==> src/rtl/pc_fetch_sequencer_if.sv <==
// Bus bundle between the fetch sequencer, instruction memory and decode.
// The sequencer is the master; the memory/decode side is the slave.
interface pc_fetch_sequencer_if;
    // instruction memory handshake
    logic        imem_req;
    logic [31:0] imem_addr;
    logic        imem_ready;
    logic [31:0] imem_rdata;

    // decode-side instruction presentation
    logic        instr_valid;
    logic [31:0] instr;
    logic [31:0] instr_pc;
    logic [31:0] pc_plus4;
    logic        stall;

    // redirect requests resolved by decode/execute
    logic        jump;
    logic        jump_reg;
    logic [31:0] jr_target;
    logic        branch_taken;
    logic [15:0] branch_imm;

    // status
    logic        addr_error;
    logic [31:0] instr_count;

    modport master (
        output imem_req,
        output imem_addr,
        input  imem_ready,
        input  imem_rdata,
        output instr_valid,
        output instr,
        output instr_pc,
        output pc_plus4,
        input  stall,
        input  jump,
        input  jump_reg,
        input  jr_target,
        input  branch_taken,
        input  branch_imm,
        output addr_error,
        output instr_count
    );

    modport slave (
        input  imem_req,
        input  imem_addr,
        output imem_ready,
        output imem_rdata,
        input  instr_valid,
        input  instr,
        input  instr_pc,
        input  pc_plus4,
        output stall,
        output jump,
        output jump_reg,
        output jr_target,
        output branch_taken,
        output branch_imm,
        input  addr_error,
        input  instr_count
    );
endinterface

==> src/rtl/pc_fetch_sequencer.sv <==
// Instruction fetch sequencer for the MIPS core.
// Holds the PC, fetches one word at a time over a req/ready handshake,
// presents the word to decode and picks the next PC from the sequential,
// branch, J-type or jump-register source once decode accepts it.
// Every bus output comes straight from a register, so no input reaches an
// output combinationally.
module pc_fetch_sequencer #(
    parameter logic [31:0] RESET_VECTOR = 32'h0040_0000
) (
    input  logic                    clk,
    input  logic                    reset,
    pc_fetch_sequencer_if.master    bus
);

    // The PC is always word aligned; strip any stray low bits of the vector.
    localparam logic [31:0] RESET_PC = {RESET_VECTOR[31:2], 2'b00};

    typedef enum logic [1:0] {
        IDLE  = 2'd0,
        FETCH = 2'd1,
        ISSUE = 2'd2
    } state_t;

    state_t      state_reg;
    logic [31:0] pc_reg;
    logic [31:0] instr_reg;
    logic [31:0] instr_pc_reg;
    logic [31:0] pc_plus4_reg;
    logic [31:0] count_reg;
    logic        imem_req_reg;
    logic        instr_valid_reg;
    logic        addr_error_reg;

    logic [31:0] branch_offset;
    logic [31:0] jump_target;
    logic [31:0] branch_target;
    logic [31:0] next_pc;
    logic        jr_misaligned;

    // Candidate targets are formed from the latched instruction and its
    // PC+4; only the redirect request bits come from outside.
    always_comb begin
        branch_offset = {{14{bus.branch_imm[15]}}, bus.branch_imm, 2'b00};
        jump_target   = {pc_plus4_reg[31:28], instr_reg[25:0], 2'b00};
        branch_target = pc_plus4_reg + branch_offset;
        jr_misaligned = (bus.jr_target[1:0] != 2'b00);
    end

    // Next-PC priority: jump register, then J-type, then taken branch,
    // otherwise fall through. No delay slot, so the fall-through word is
    // simply never fetched when a redirect wins.
    always_comb begin
        next_pc = pc_plus4_reg;
        if (bus.jump_reg) begin
            next_pc = {bus.jr_target[31:2], 2'b00};
        end else if (bus.jump) begin
            next_pc = jump_target;
        end else if (bus.branch_taken) begin
            next_pc = branch_target;
        end
    end

    // Sequencer FSM with all bus outputs registered alongside the state.
    always_ff @(posedge clk) begin
        if (reset) begin
            state_reg       <= IDLE;
            pc_reg          <= RESET_PC;
            instr_reg       <= 32'h0000_0000;
            instr_pc_reg    <= RESET_PC;
            pc_plus4_reg    <= RESET_PC + 32'd4;
            count_reg       <= 32'h0000_0000;
            imem_req_reg    <= 1'b0;
            instr_valid_reg <= 1'b0;
            addr_error_reg  <= 1'b0;
        end else begin
            // addr_error is a single-cycle pulse; only an accepting ISSUE
            // edge can raise it.
            addr_error_reg <= 1'b0;
            case (state_reg)
                IDLE: begin
                    state_reg    <= FETCH;
                    imem_req_reg <= 1'b1;
                end
                FETCH: begin
                    // Address stays on pc_reg until memory answers.
                    if (bus.imem_ready) begin
                        instr_reg       <= bus.imem_rdata;
                        instr_pc_reg    <= pc_reg;
                        pc_plus4_reg    <= pc_reg + 32'd4;
                        imem_req_reg    <= 1'b0;
                        instr_valid_reg <= 1'b1;
                        state_reg       <= ISSUE;
                    end
                end
                ISSUE: begin
                    // While stalled every register holds, so redirects
                    // presented during a stall have no effect.
                    if (!bus.stall) begin
                        pc_reg          <= next_pc;
                        count_reg       <= count_reg + 32'd1;
                        addr_error_reg  <= bus.jump_reg && jr_misaligned;
                        instr_valid_reg <= 1'b0;
                        imem_req_reg    <= 1'b1;
                        state_reg       <= FETCH;
                    end
                end
                default: begin
                    state_reg       <= IDLE;
                    imem_req_reg    <= 1'b0;
                    instr_valid_reg <= 1'b0;
                end
            endcase
        end
    end

    // Drive the bus from the registered state.
    always_comb begin
        bus.imem_req    = imem_req_reg;
        bus.imem_addr   = pc_reg;
        bus.instr_valid = instr_valid_reg;
        bus.instr       = instr_reg;
        bus.instr_pc    = instr_pc_reg;
        bus.pc_plus4    = pc_plus4_reg;
        bus.addr_error  = addr_error_reg;
        bus.instr_count = count_reg;
    end

endmodule

==> src/flat_wrapper.sv <==
// flat-port wrapper written by rule: the top's interface ports become plain ports
module pc_fetch_sequencer_flat 
#(
    parameter logic [31:0] RESET_VECTOR = 32'h0040_0000
)
  (clk, reset, bus_imem_req, bus_imem_addr, bus_imem_ready, bus_imem_rdata, bus_instr_valid, bus_instr, bus_instr_pc, bus_pc_plus4, bus_stall, bus_jump, bus_jump_reg, bus_jr_target, bus_branch_taken, bus_branch_imm, bus_addr_error, bus_instr_count);
  pc_fetch_sequencer_if bus_i ();
  input  logic clk;
  input  logic reset;
  output wire logic [$bits(bus_i.imem_req)-1:0] bus_imem_req;
  output wire logic [$bits(bus_i.imem_addr)-1:0] bus_imem_addr;
  input wire logic [$bits(bus_i.imem_ready)-1:0] bus_imem_ready;
  input wire logic [$bits(bus_i.imem_rdata)-1:0] bus_imem_rdata;
  output wire logic [$bits(bus_i.instr_valid)-1:0] bus_instr_valid;
  output wire logic [$bits(bus_i.instr)-1:0] bus_instr;
  output wire logic [$bits(bus_i.instr_pc)-1:0] bus_instr_pc;
  output wire logic [$bits(bus_i.pc_plus4)-1:0] bus_pc_plus4;
  input wire logic [$bits(bus_i.stall)-1:0] bus_stall;
  input wire logic [$bits(bus_i.jump)-1:0] bus_jump;
  input wire logic [$bits(bus_i.jump_reg)-1:0] bus_jump_reg;
  input wire logic [$bits(bus_i.jr_target)-1:0] bus_jr_target;
  input wire logic [$bits(bus_i.branch_taken)-1:0] bus_branch_taken;
  input wire logic [$bits(bus_i.branch_imm)-1:0] bus_branch_imm;
  output wire logic [$bits(bus_i.addr_error)-1:0] bus_addr_error;
  output wire logic [$bits(bus_i.instr_count)-1:0] bus_instr_count;
  assign bus_imem_req = bus_i.imem_req;
  assign bus_imem_addr = bus_i.imem_addr;
  assign bus_i.imem_ready = bus_imem_ready;
  assign bus_i.imem_rdata = bus_imem_rdata;
  assign bus_instr_valid = bus_i.instr_valid;
  assign bus_instr = bus_i.instr;
  assign bus_instr_pc = bus_i.instr_pc;
  assign bus_pc_plus4 = bus_i.pc_plus4;
  assign bus_i.stall = bus_stall;
  assign bus_i.jump = bus_jump;
  assign bus_i.jump_reg = bus_jump_reg;
  assign bus_i.jr_target = bus_jr_target;
  assign bus_i.branch_taken = bus_branch_taken;
  assign bus_i.branch_imm = bus_branch_imm;
  assign bus_addr_error = bus_i.addr_error;
  assign bus_instr_count = bus_i.instr_count;
  pc_fetch_sequencer #(.RESET_VECTOR(RESET_VECTOR)) u_core (.clk(clk), .reset(reset), .bus(bus_i));
endmodule
==> config.mk <==
export PLATFORM = ihp-sg13g2
export DESIGN_NAME = pc_fetch_sequencer_flat
export DESIGN_NICKNAME = d
export VERILOG_FILES = /design/src/rtl/pc_fetch_sequencer_if.sv /design/src/rtl/pc_fetch_sequencer.sv /design/src/flat_wrapper.sv
export SDC_FILE = /design/constraint.sdc
export NUM_CORES = 1
export LEC_CHECK = 0
export ABC_AREA = 1
export BUFFER_PORTS_ARGS = -buffer_cell sg13g2_buf_2
export CAP_MARGIN = 20
export CELL_PAD_IN_SITES_DETAIL_PLACEMENT = 1
export CELL_PAD_IN_SITES_GLOBAL_PLACEMENT = 2
export CORE_ASPECT_RATIO = 1.5
export CORE_MARGIN = 17
export CORE_UTILIZATION = 36
export CTS_BUF_LIST = sg13g2_buf_4 sg13g2_buf_8 sg13g2_buf_16
export CTS_CLUSTER_DIAMETER = 120
export DETAILED_ROUTE_END_ITERATION = 10
export GPL_TIMING_DRIVEN = 1
export PLACE_DENSITY_LB_ADDON = 0.1
export SKIP_LAST_GASP = 1
export SYNTH_ARGS = -nofsm -noshare
export SYNTH_HDL_FRONTEND = slang
export SYNTH_SLANG_ARGS = --single-unit
==> constraint.sdc <==
create_clock -name clk -period 4.95 [get_ports clk]
set_clock_uncertainty 0.1 [all_clocks]
set_input_delay 0 -clock clk [delete_from_list [all_inputs] [get_ports clk]]
set_output_delay 0 -clock clk [all_outputs]
set_load 0.05 [all_outputs]
# Word level (Yosys, flattened, before mapping)
# Cells that the tools add are included.
[word_totals]
register_bits = 165
out_inout_bits = 163
word_cells = 39
[classes]
n_eq_ne = 4
n_reduce_logical = 8
add_sub_neg = 3
bitwise_logic = 3
n_mux = 12
[op_table]
columns = ["cell", "n"]
rows = [
  ["2-to-1 mux 32 bit", 3],
  ["adder 32 x 1 -> 32 bit, second input constant", 1],
  ["adder 32 x 3 -> 32 bit, second input constant", 1],
  ["adder 32 bit", 1],
  ["one-hot mux 1 bit (3 select lines)", 2],
  ["one-hot mux 2 bit (3 select lines)", 1],
  ["AND reduction 2 bit", 3],
  ["2-to-1 mux 1 bit", 4],
  ["2-to-1 mux 2 bit", 2],
  ["inequality test 2 bit, second input constant", 2],
  ["NOT 1 bit", 3],
  ["AND reduction 3 bit", 1],
  ["OR reduction 3 bit", 1],
  ["== test 2 x 1 -> 1 bit, second input constant", 1],
  ["== test 2 bit, second input constant", 1],
  ["logical NOT 2 bit", 1],
  ["nonzero test 2 bit", 1],
  ["logical AND 1 bit", 1],
]

# Longest topological paths before layout
# Gate-level depths: netlist of run 1.
[depth]
depth_word = 4
mapped_depth = 31
ltp_nobuf = 31

# Worst setup path before layout of run 1
# No wires, ideal clock.
[synth_path]
path_type = "register to register"
from = "register u_core.pc_reg[3], in the netlist u_core.bus.imem_addr[3]"
to = "register u_core.pc_plus4_reg[31], in the netlist u_core.bus.pc_plus4[31]"
required_time_ns = 4.727
setup_slack_ns = 1.915
stages_incl_launch_ff = 32
setup_ns = 0.123
arrival_time_ns = 2.812
cell_sequence = "dfrbpq_1 > nand2_2 > nor2_2 > nand2_1 > nor2_2 > nand2_2 > nor2_2 > nand2_1 > nor2_2 > nand2_2 > nor2_2 > nand2_1 > nor2_2 > nand2_2 > nor2b_2 > nand2_2 > nor2_2 > nand2_1 > nor2_2 > nand2_2 > nor2_2 > nand2_1 > nor2_2 > nand2_1 > nor2_1 > nand2_1 > nor2_2 > nand2_1 > nor2_1 > xor2_1 > nand2_1 > a21oi_1"
[synth_between]
elab_chain_cells = 1
[synth_lines]
columns = ["item", "line", "rtl"]
rows = [
  ["from (decl)", "pc_fetch_sequencer.sv:25", "logic [31:0] pc_reg;"],
  ["from (signal assigned)", "pc_fetch_sequencer.sv:99", "pc_reg <= next_pc;"],
  ["adder 32 x 3 -> 32 bit", "pc_fetch_sequencer.sv:89", "pc_plus4_reg <= pc_reg + 32'd4;"],
  ["to (signal assigned)", "pc_fetch_sequencer.sv:70", "pc_plus4_reg <= RESET_PC + 32'd4;"],
  ["to (signal assigned)", "pc_fetch_sequencer.sv:89", ""],
  ["to (decl)", "pc_fetch_sequencer.sv:28", "logic [31:0] pc_plus4_reg;"],
]
# No other way between the ends.
# A chain may end at the register's enable or synchronous reset.

# Final worst setup path of run 1
# Ends and elaborated chain as after synthesis.

==> results of run 1 <==
==> worst max-delay path, delay by kind of cell, from the launching register on <==
family           cells  cell delay (ns)
AO/OA/AOI/OAI        1             0.07
XOR/XNOR             1             0.12
flip-flops           1             0.24
AND/OR/NAND/NOR     29             2.56
==> kinds of logic (layout without fill, tap and decap cells) <==
| logic type | count (synthesis) | count (layout) | synth area share, % |
|---|---|---|---|
| DFF | 162 | 162 | 47.7 |
| other | 1 | 162 | 0.0437 |
| xor gates and xnor gates | 64 | 64 | 5.59 |
| AOI/OAI and AO/OA | 353 | 353 | 19.7 |
| and+or+nand+nor | 372 | 372 | 18.8 |
| buffers and inverters | 211 | 607 | 8.17 |
==> how the worst max path moves through the flow <==
stage	slack, ns	cells past startpoint	from	endpoint
after floorplan	1.91	31	u_core.bus.imem_addr[3]	u_core.bus.pc_plus4[31]
after global placement	1.83	31	u_core.bus.imem_addr[3]	u_core.bus.pc_plus4[31]
after detailed placement	1.75	31	u_core.bus.imem_addr[3]	u_core.bus.pc_plus4[31]
after CTS	1.73	31	u_core.bus.imem_addr[3]	u_core.bus.pc_plus4[31]
after global routing	1.37	31	u_core.bus.imem_addr[3]	u_core.bus.pc_plus4[31]
final	1.73	31	u_core.bus.imem_addr[3]	u_core.bus.pc_plus4[31]
==> layout by cell type (no fill, tap or decap), types with 2 or more instances in the layout <==
cell,instances
nand4_1,4
xor2_1,18
a21o_1,4
dfrbpq_1,162
nor2b_2,6
buf_1,85
buf_16,16
nand2_2,17
o21ai_1,145
inv_1,142
nor2_2,13
inv_4,2
xnor2_1,46
nor2_1,75
nand2_1,140
nand3_1,43
buf_8,33
nor2b_1,5
a221oi_1,5
dlygate4sd3_1,79
or2_1,5
nor3_2,5
nand2b_1,9
nor3_1,42
a21oi_1,186
a22oi_1,13
tiehi,162
buf_2,249
and2_1,5
==> final cells by class <==
class,count,share of cell area [%]
clock buffer,49,6.57
clock inverter,2,0.0475
inverter,143,3.45
multi-input combinational,789,32.0
sequential,162,34.6
tie,162,5.13
timing repair buffer,413,18.2
==> per-layer routing <==
| layer | GRT usage [%] | vias up | wire [um] |
|---|---|---|---|
| Metal5 | 0 | - | 0 |
| Metal4 | 0 | 0 | 808 |
| Metal3 | 14.8 | 104 | 19600 |
| Metal2 | 28.0 | 4232 | 28000 |
| Metal1 | - | 4919 | - |
==> through the flow <==
step | cells | hold WS [ns] | worst slack (ns) | cell area [sq um]
after floorplan | 1324 | -0.00899 | 1.91 | 17800
after global placement | 1590 | 0.0567 | 1.83 | 20100
after detailed placement | 1590 | 0.0617 | 1.75 | 20100
after CTS | 1720 | 0.00222 | 1.73 | 22900
after global routing | 1720 | 0.00104 | 1.37 | 22900
final | 1720 | -0.0000485 | 1.73 | 22900
==> power by group <==
| part | switching [mW] | total (mW) | internal (mW) |
|---|---|---|---|
| Sequential | 0.0349 | 1.88 | 1.84 |
| Clock | 0.455 | 1.42 | 0.960 |
| Combinational | 0.288 | 0.439 | 0.150 |
==> metrics.txt, run 1 <==
root buffer cell buf_8; Synth Flop Type dfrbpq_1; hpwl dp 39.4 mm; Seq cells post-synth 162; synthesized area 16,600 sq um; Post-CTS Setup Inserts 0; crit share post-route 65.0%; first-pass GRT wire length 72.5 mm; register-to-register setup slack 1.73 ns; Syn Area/Cell approximately 14 sq um; initial antenna violation count 0; Yosys cell types 31; FF-to-FF End u_core.bus.pc_plus4[31]; f_max 0.311 GHz; cell with the most instances after synthesis a21oi_1; Fillers around 3.3k; Die ar. 62,200 sq um; Setup violations, final 0; register area share after synthesis 47.7%; CP max stage cell dfrbpq_1; drc violations 0; largest net degree at the start of global routing 17; worst relative slew slack roughly four fifths; Worst Hold End u_core.bus.imem_addr[26]; routed len/inst roughly 28 um; Hold Fails Final Rpt 1; drt initial violations roughly 390; WP data required 5.10 ns; share of cells above drive strength 1 roughly a fifth; initial core utilization 36.5%; top cell type's share of synthesized area 47.7%; Power Density 163 nW/um^2; input/output buffers 249; worst hold margin -0.0000485 ns; via/cell ratio 5.38; Synthesis Warnings 1; leakage 1390 nW; first-pass iteration count of the detailed router 4; vias in the first global route between 9k and 10k; nature of the critical path startpoint flop; Mapped Cells 1,163; clock insertion delay at the later pin of the skew report 0.38 ns; DIE WIDTH roughly 210 um; global route total overflow 0; crit path DAT 3.36 ns; pins over their fanout limit 1; reg-to-reg critical path startpoint u_core.bus.imem_addr[3]; Rows 69; total core area 45,600 sq um; most common library cells after synthesis a21oi_1 (186), dfrbpq_1 (162), o21ai_1 (145); hold path cells 5; VDD IR max between 2000 and 3000 uV; status finished with violations; CTS tree built; GPL Wtd Cong 0.569; Max FO, Critical Path 5; clock sinks 162; Final Util 50.3%; Nets approximately 1.8k; Hold Buf Count CTS 79; CTS buffer count 49; Hold Crit Start bus_jr_target[26]; Tmin final 3.22 ns; area added between synthesis and finish 37.8%; post-cts resize count 0; RSZ-0062 raised after global routing false; overall power 3.73 mW; max cap viols 0; CTS H-Tree Depth 5; Final Max Tran Viols 0; failing checks negative hold slack, max-fanout violations; Most common cell on crit path nor2_2; multi-input logic area 7320 sq um; Vias 9,255; Reg2Reg Depth 31; gr usage total 10.3%; Die H a little under 300 um; worst hold path class input pin to flop; IO Pins 250; WL final 48.4 mm; Slew @ Worst Pin around 0.50 ns; CTS max path bufs 3; dominant cells by area after synthesis dfrbpq_1 (48%), a21oi_1 (10%), o21ai_1 (7.9%); crit-path max cell delay 0.24 ns; largest area contributor in the netlist dfrbpq_1; tap cells 0; Crit Path Category flop to flop; FF/Latch Area about 8000 sq um; post-route antenna net violation count 0; Setup crit end kind flop; Setup TNS 0 ns; ant diodes 0; clock-pin transition on the worst setup and hold timing paths 0.03 ns
(Power assumes the default switching activity.)
==> inputs of run 2 (changes only) <==
--- a/config.mk
+++ b/config.mk
@@ -12,7 +12,7 @@
 export CELL_PAD_IN_SITES_GLOBAL_PLACEMENT = 2
 export CORE_ASPECT_RATIO = 1.5
 export CORE_MARGIN = 17
-export CORE_UTILIZATION = 36
+export CORE_UTILIZATION = 34
 export CTS_BUF_LIST = sg13g2_buf_4 sg13g2_buf_8 sg13g2_buf_16
 export CTS_CLUSTER_DIAMETER = 120
 export DETAILED_ROUTE_END_ITERATION = 10
==> constraint.sdc (replaced) <==
create_clock -name clk -period 3.1 [get_ports clk]
set_clock_uncertainty 0.1 [all_clocks]
set_input_delay 0 -clock clk [delete_from_list [all_inputs] [get_ports clk]]
set_output_delay 0 -clock clk [all_outputs]
set_load 0.05 [all_outputs]
==> run 2 against run 1 <==
  * Power rose by 60%
  * Hold slack improved by 0.0013 ns
  * The run ends with max-fanout violations unresolved
  * Sequential power up 59%
  * Clock power grew 59%
  * Sequential cell count unchanged
  * Final cell count rose by 3.0%
  * Worst setup slack got worse by 1.6 ns
  * Critical endpoint is now u_core.bus.instr_count[29]
  * Die area grew 5.1%
==> metrics.txt, run 2 (same netlist as run 1, synthesis figures left out) <==
Metal4 wire length 585 um; hpwl dp 39.7 mm; CTS max path bufs 3; Hold Fails Final Rpt 0; FF/Latch Area around 7900 sq um; clock-pin transition on the worst setup and hold timing paths 0.03 ns; DIE WIDTH 215 um; leakage 1530 nW; initial antenna violation count 0; share of cells above drive strength 1 20.7%; Crit path max-delay family simple AND/OR/NAND/NOR gates; IO Pins 250; via/cell ratio 5.29; WL Metal2 ~29 mm; overall power 5.97 mW; Die H 305 um; input/output buffers 249; Metal3 routed WL 20.1 mm; worst relative slew slack 82.1%; Setup crit end kind flop; Metal4 Resource Use GR 0%; critical path buffer and inverter count 0; worst hold margin between 0.001 and 0.0015 ns; crit share post-route 96.7%; Worst Hold End u_core.bus.imem_addr[25]; post-route antenna net violation count 0; WL final 49.7 mm; first-pass iteration count of the detailed router 4; failing checks max-fanout violations; drc violations 0; CTS buffer count 49; tap cells 0; CP max stage cell dfrbpq_1; status finished with violations; Vias around 9.4k; Metal3 GRT Util 14.4%; fin area 23,400 sq um; Most Crowded Layer GR Metal2; Setup violations, final 0; clock insertion delay at the later pin of the skew report 0.39 ns; VDD IR max between 4000 and 5000 uV; pins over their fanout limit 1; worst hold path class input pin to flop; Inst Count DP 1,594; total core area 48,300 sq um; WP data required 3.26 ns; Crit Path Category flop to flop; Metal2 Use GR a little over a quarter; drt initial violations ~440; routed len/inst between 20 and 30 um; ant diodes 0; CTS tree built; Final Util 48.4%; Slew @ Worst Pin 0.449 ns; Final Max Tran Viols 0; placed inst area 20,100 sq um; nature of the critical path startpoint flop; area added between synthesis and finish 40.6%; reg-to-reg critical path startpoint u_core.state_reg[1]; register-to-register setup slack 0.10 ns; max cap viols 0; Fillers 3,522; f_max ~0.33 GHz; most common cell after layout, fill and taps aside buf_2; Final Worst Setup Slack 0.102 ns; Die ar. between 60,000 and 70,000 sq um; Nets roughly 1.9k; largest net degree at the start of global routing 17; most frequent cells in the layout buf_2 (249), a21oi_1 (186), tiehi (162); RSZ-0062 raised after global routing true; Most common cell on crit path nand2_2; Power Density around 260 nW/um^2; Rows 71; Setup Slack @ Placement -0.0580 ns; GPL Wtd Cong 0.546; initial core utilization 34.4%; gr usage total 9.98%; final cell count without fillers 1,771; FF-to-FF End u_core.bus.instr_count[29]; Reg2Reg Depth 26; Max FO, Critical Path 4; hold path cells 5; crit path DAT 3.16 ns; global route total overflow 0; Hold Crit Start bus_jr_target[25]; root buffer cell buf_8; first-pass GRT wire length ~73 mm; vias in the first global route 9,835; crit-path max cell delay around 0.21 ns; CTS H-Tree Depth 5; multi-input logic area around 7400 sq um; clock sinks 162; Setup TNS 0 ns; Tmin final 3.00 ns
-- run 2: cell types whose count changed in the layout (fill, tap and decap cells not counted), moves of 2 or more --
| cell | delta |
|---|---|
| buf_1 | +50 |
| nand2_2 | +16 |
| nor2_1 | -2 |
| dfrbpq_1 | -4 |
| nor2_2 | +2 |
| dfrbpq_2 | +4 |
| nand2_1 | -16 |
-- run 2: how the worst max path moves through the flow --
stage                                  from                         end  slack [ns]  depth (start not counted)
global route            u_core.state_reg[1]  u_core.bus.instr_count[29]       -0.15                         26
floorplan           u_core.bus.imem_addr[3]     u_core.bus.pc_plus4[31]        0.06                         31
detailed placement  u_core.bus.imem_addr[4]     u_core.bus.pc_plus4[31]       -0.06                         31
CTS                 u_core.bus.imem_addr[4]     u_core.bus.pc_plus4[31]        0.03                         31
finish                  u_core.state_reg[1]  u_core.bus.instr_count[29]        0.10                         26
global placement    u_core.bus.imem_addr[4]     u_core.bus.pc_plus4[31]        0.05                         31
-- run 2: what timing repair did --
action,4_1_cts,5_1_grt
hold buffers,80,1
endpoints found under the hold margin,74,1
pin swaps,0,21
setup endpoints to repair,1,10
gates resized for setup,3,21
setup buffers,0,46
-- run 2: area by class of cell --
cell class	count	area share, %
repair buffers	464	19.5
inverters	143	3.39
clock buffers	49	6.44
flip-flops and latches	162	34.0
tie cells	162	5.03
clock inverters	2	0.0466
multi-input cells	789	31.6
-- run 2: per-layer routing --
| metal | part of all wire (%) | vias up |
|---|---|---|
| Metal5 | 0 | - |
| Metal4 | 1.2 | 0 |
| Metal3 | 40 | 88 |
| Metal2 | 58 | 4252 |
| Metal1 | - | 5023 |
-- run 2: worst min-delay path: cells and delay by family --
kind,cells,cell delay [ns]
compound gates,3,0.34
buf+inv,1,0.06
simple gates,1,0.05
-- run 2: power by group --
part / internal (mW) / switching (mW) / total [mW]
combinational: 0.243 / 0.466 / 0.709
clock: 1.53 / 0.729 / 2.26
sequential: 2.94 / 0.0536 / 2.99
==> inputs of run 3 (changes only) <==
--- a/config.mk
+++ b/config.mk
@@ -13,11 +13,13 @@
 export CORE_ASPECT_RATIO = 1.5
 export CORE_MARGIN = 17
 export CORE_UTILIZATION = 34
-export CTS_BUF_LIST = sg13g2_buf_4 sg13g2_buf_8 sg13g2_buf_16
+export CTS_BUF_LIST = sg13g2_buf_16
 export CTS_CLUSTER_DIAMETER = 120
 export DETAILED_ROUTE_END_ITERATION = 10
 export GPL_TIMING_DRIVEN = 1
+export MAX_ROUTING_LAYER = Metal4
 export PLACE_DENSITY_LB_ADDON = 0.1
+export RECOVER_POWER = 100
 export SKIP_LAST_GASP = 1
 export SYNTH_ARGS = -nofsm -noshare
 export SYNTH_HDL_FRONTEND = slang
==> run 3 against run 2 <==
  * The flow finishes with violations (negative hold slack, max-fanout violations)
  * Fmax rose by 0.71%
  * Combinational power fell by 2%
  * Hold slack got worse by 0.013 ns
  * Critical path depth rose by 1
  * Final cell count fell by 1.0%
  * Sequential share of layout area fell by 0.47 points
  * Worst setup slack improved by 0.021 ns
  * Critical endpoint unchanged
==> metrics.txt, run 3 (same netlist as run 1, synthesis figures left out) <==
routed len/inst around 28 um; Setup crit end kind flop; pins over their fanout limit 1; initial antenna violation count 0; Max FO, Critical Path 4; Rows 71; GPL Wtd Cong 0.682; first-pass GRT wire length 72.5 mm; Power Density 288 nW/um^2; largest net degree at the start of global routing 17; global route total overflow 0; most common cell after layout, fill and taps aside buf_1; status finished with violations; failing checks negative hold slack, max-fanout violations; Crit path max-delay family simple AND/OR/NAND/NOR gates; clock insertion delay at the later pin of the skew report around 0.29 ns; root buffer cell buf_16; nature of the critical path startpoint flop; CTS H-Tree Depth 5; Final Worst Setup Slack 0.123 ns; worst hold path class input pin to flop; critical path buffer and inverter count 1; overall power 6.83 mW; crit share post-route 96.0%; Most common cell on crit path nand2_2; clock sinks 162; Crit Path Category flop to flop; area added between synthesis and finish 42.5%; Vias 9,256; most frequent cells in the layout buf_1 (199), a21oi_1 (186), buf_2 (180); hpwl dp 39.7 mm; Hold Fails Final Rpt 1; CTS max path bufs 3; worst hold margin -0.0115 ns; VDD IR max between 5000 and 6000 uV; worst relative slew slack between 80% and 90%; RSZ-0062 raised after global routing true; total core area 48,300 sq um; via/cell ratio 5.28; gr usage total 13.7%; clock-pin transition on the worst setup and hold timing paths 0.02 ns; tap cells 0; drt initial violations 392; first-pass iteration count of the detailed router 4; DIE WIDTH roughly 210 um; share of cells above drive strength 1 16.7%; Final Max Tran Viols 0; Tmin final 2.98 ns; CTS buffer count 49; CTS tree built; Nets 1,840; Setup violations, final 0; max cap viols 0; f_max about 0.34 GHz; vias in the first global route 9,818; WL final 49.2 mm; Die H 305 um; initial core utilization 34.4%; Slew @ Worst Pin between 0.4 and 0.5 ns; ant diodes 0; crit-path max cell delay between 0.2 and 0.25 ns; crit path DAT 3.04 ns; drc violations 0; post-route antenna net violation count 0; CP max stage cell nor4_2; IO Pins 250; Setup Slack @ Placement -0.0580 ns; input/output buffers 249; leakage 1520 nW; WP data required 3.17 ns; Final Util 49.0%; Die ar. 65,400 sq um
-- run 3: layout make-up --
class                      instances  area [sq um]
fill                            3492         24600
sequential                       162          7940
multi-input combinational        789          7380
timing repair buffer             446          4170
clock buffer                      49          2220
tie                              162          1180
inverter                         143           793
clock inverter                     2          10.9
-- run 3: repair_timing --
| item | 4_1_cts | 5_1_grt |
|---|---|---|
| pin swaps | 0 | 17 |
| endpoints found under the setup margin | 1 | 10 |
| resized for setup | 2 | 17 |
| hold endpoints to repair | 70 | 0 |
| setup buffers | 0 | 41 |
| hold buffers | 68 | 0 |
-- run 3: where the power goes --
group / total (mW) / switching, mW / internal [mW]
Combinational: 0.692 / 0.463 / 0.229
Clock: 3.14 / 0.848 / 2.29
Sequential: 3.00 / 0.0533 / 2.95
Total: 6.83 / 1.36 / 5.46
-- run 3: through the flow --
step | setup TNS (ns) | cell area [sq um] | cells
2_1_floorplan | 0 | 17800 | 1324
6_report | 0 | 23700 | 1753
4_1_cts | 0 | 23500 | 1713
5_1_grt | -0.449 | 23700 | 1753
3_3_place_gp | 0 | 20100 | 1594
3_5_place_dp | -0.0580 | 20100 | 1594
-- run 3: worst paths after layout --
kind,end,start,depth (start not counted),slack [ns]
setup reg to reg,u_core.bus.instr_count[29],u_core.state_reg[0],27,0.12
hold reg to reg,u_core.bus.instr_pc[11],u_core.bus.instr_pc[11],2,0.18
setup / recovery,u_core.bus.instr_count[29],u_core.state_reg[0],27,0.12
hold / removal,u_core.bus.imem_addr[28],bus_jump_reg,5,-0.01
-- run 3: layer usage --
metal   track usage [%]  wire [um]  vias to the layer above
Metal1                -          -                     4993
Metal2             26.3      28300                     4191
Metal3             14.4      20100                       72
Metal4                0        831                        0
Metal5                -          0                        -
-- run 3: tightest hold or removal path: stages --
cell and delay, ns:
buf_2 0.10, a21oi_1 0.06, o21ai_1 0.06, nand3_1 0.06
a21oi_1 0.06
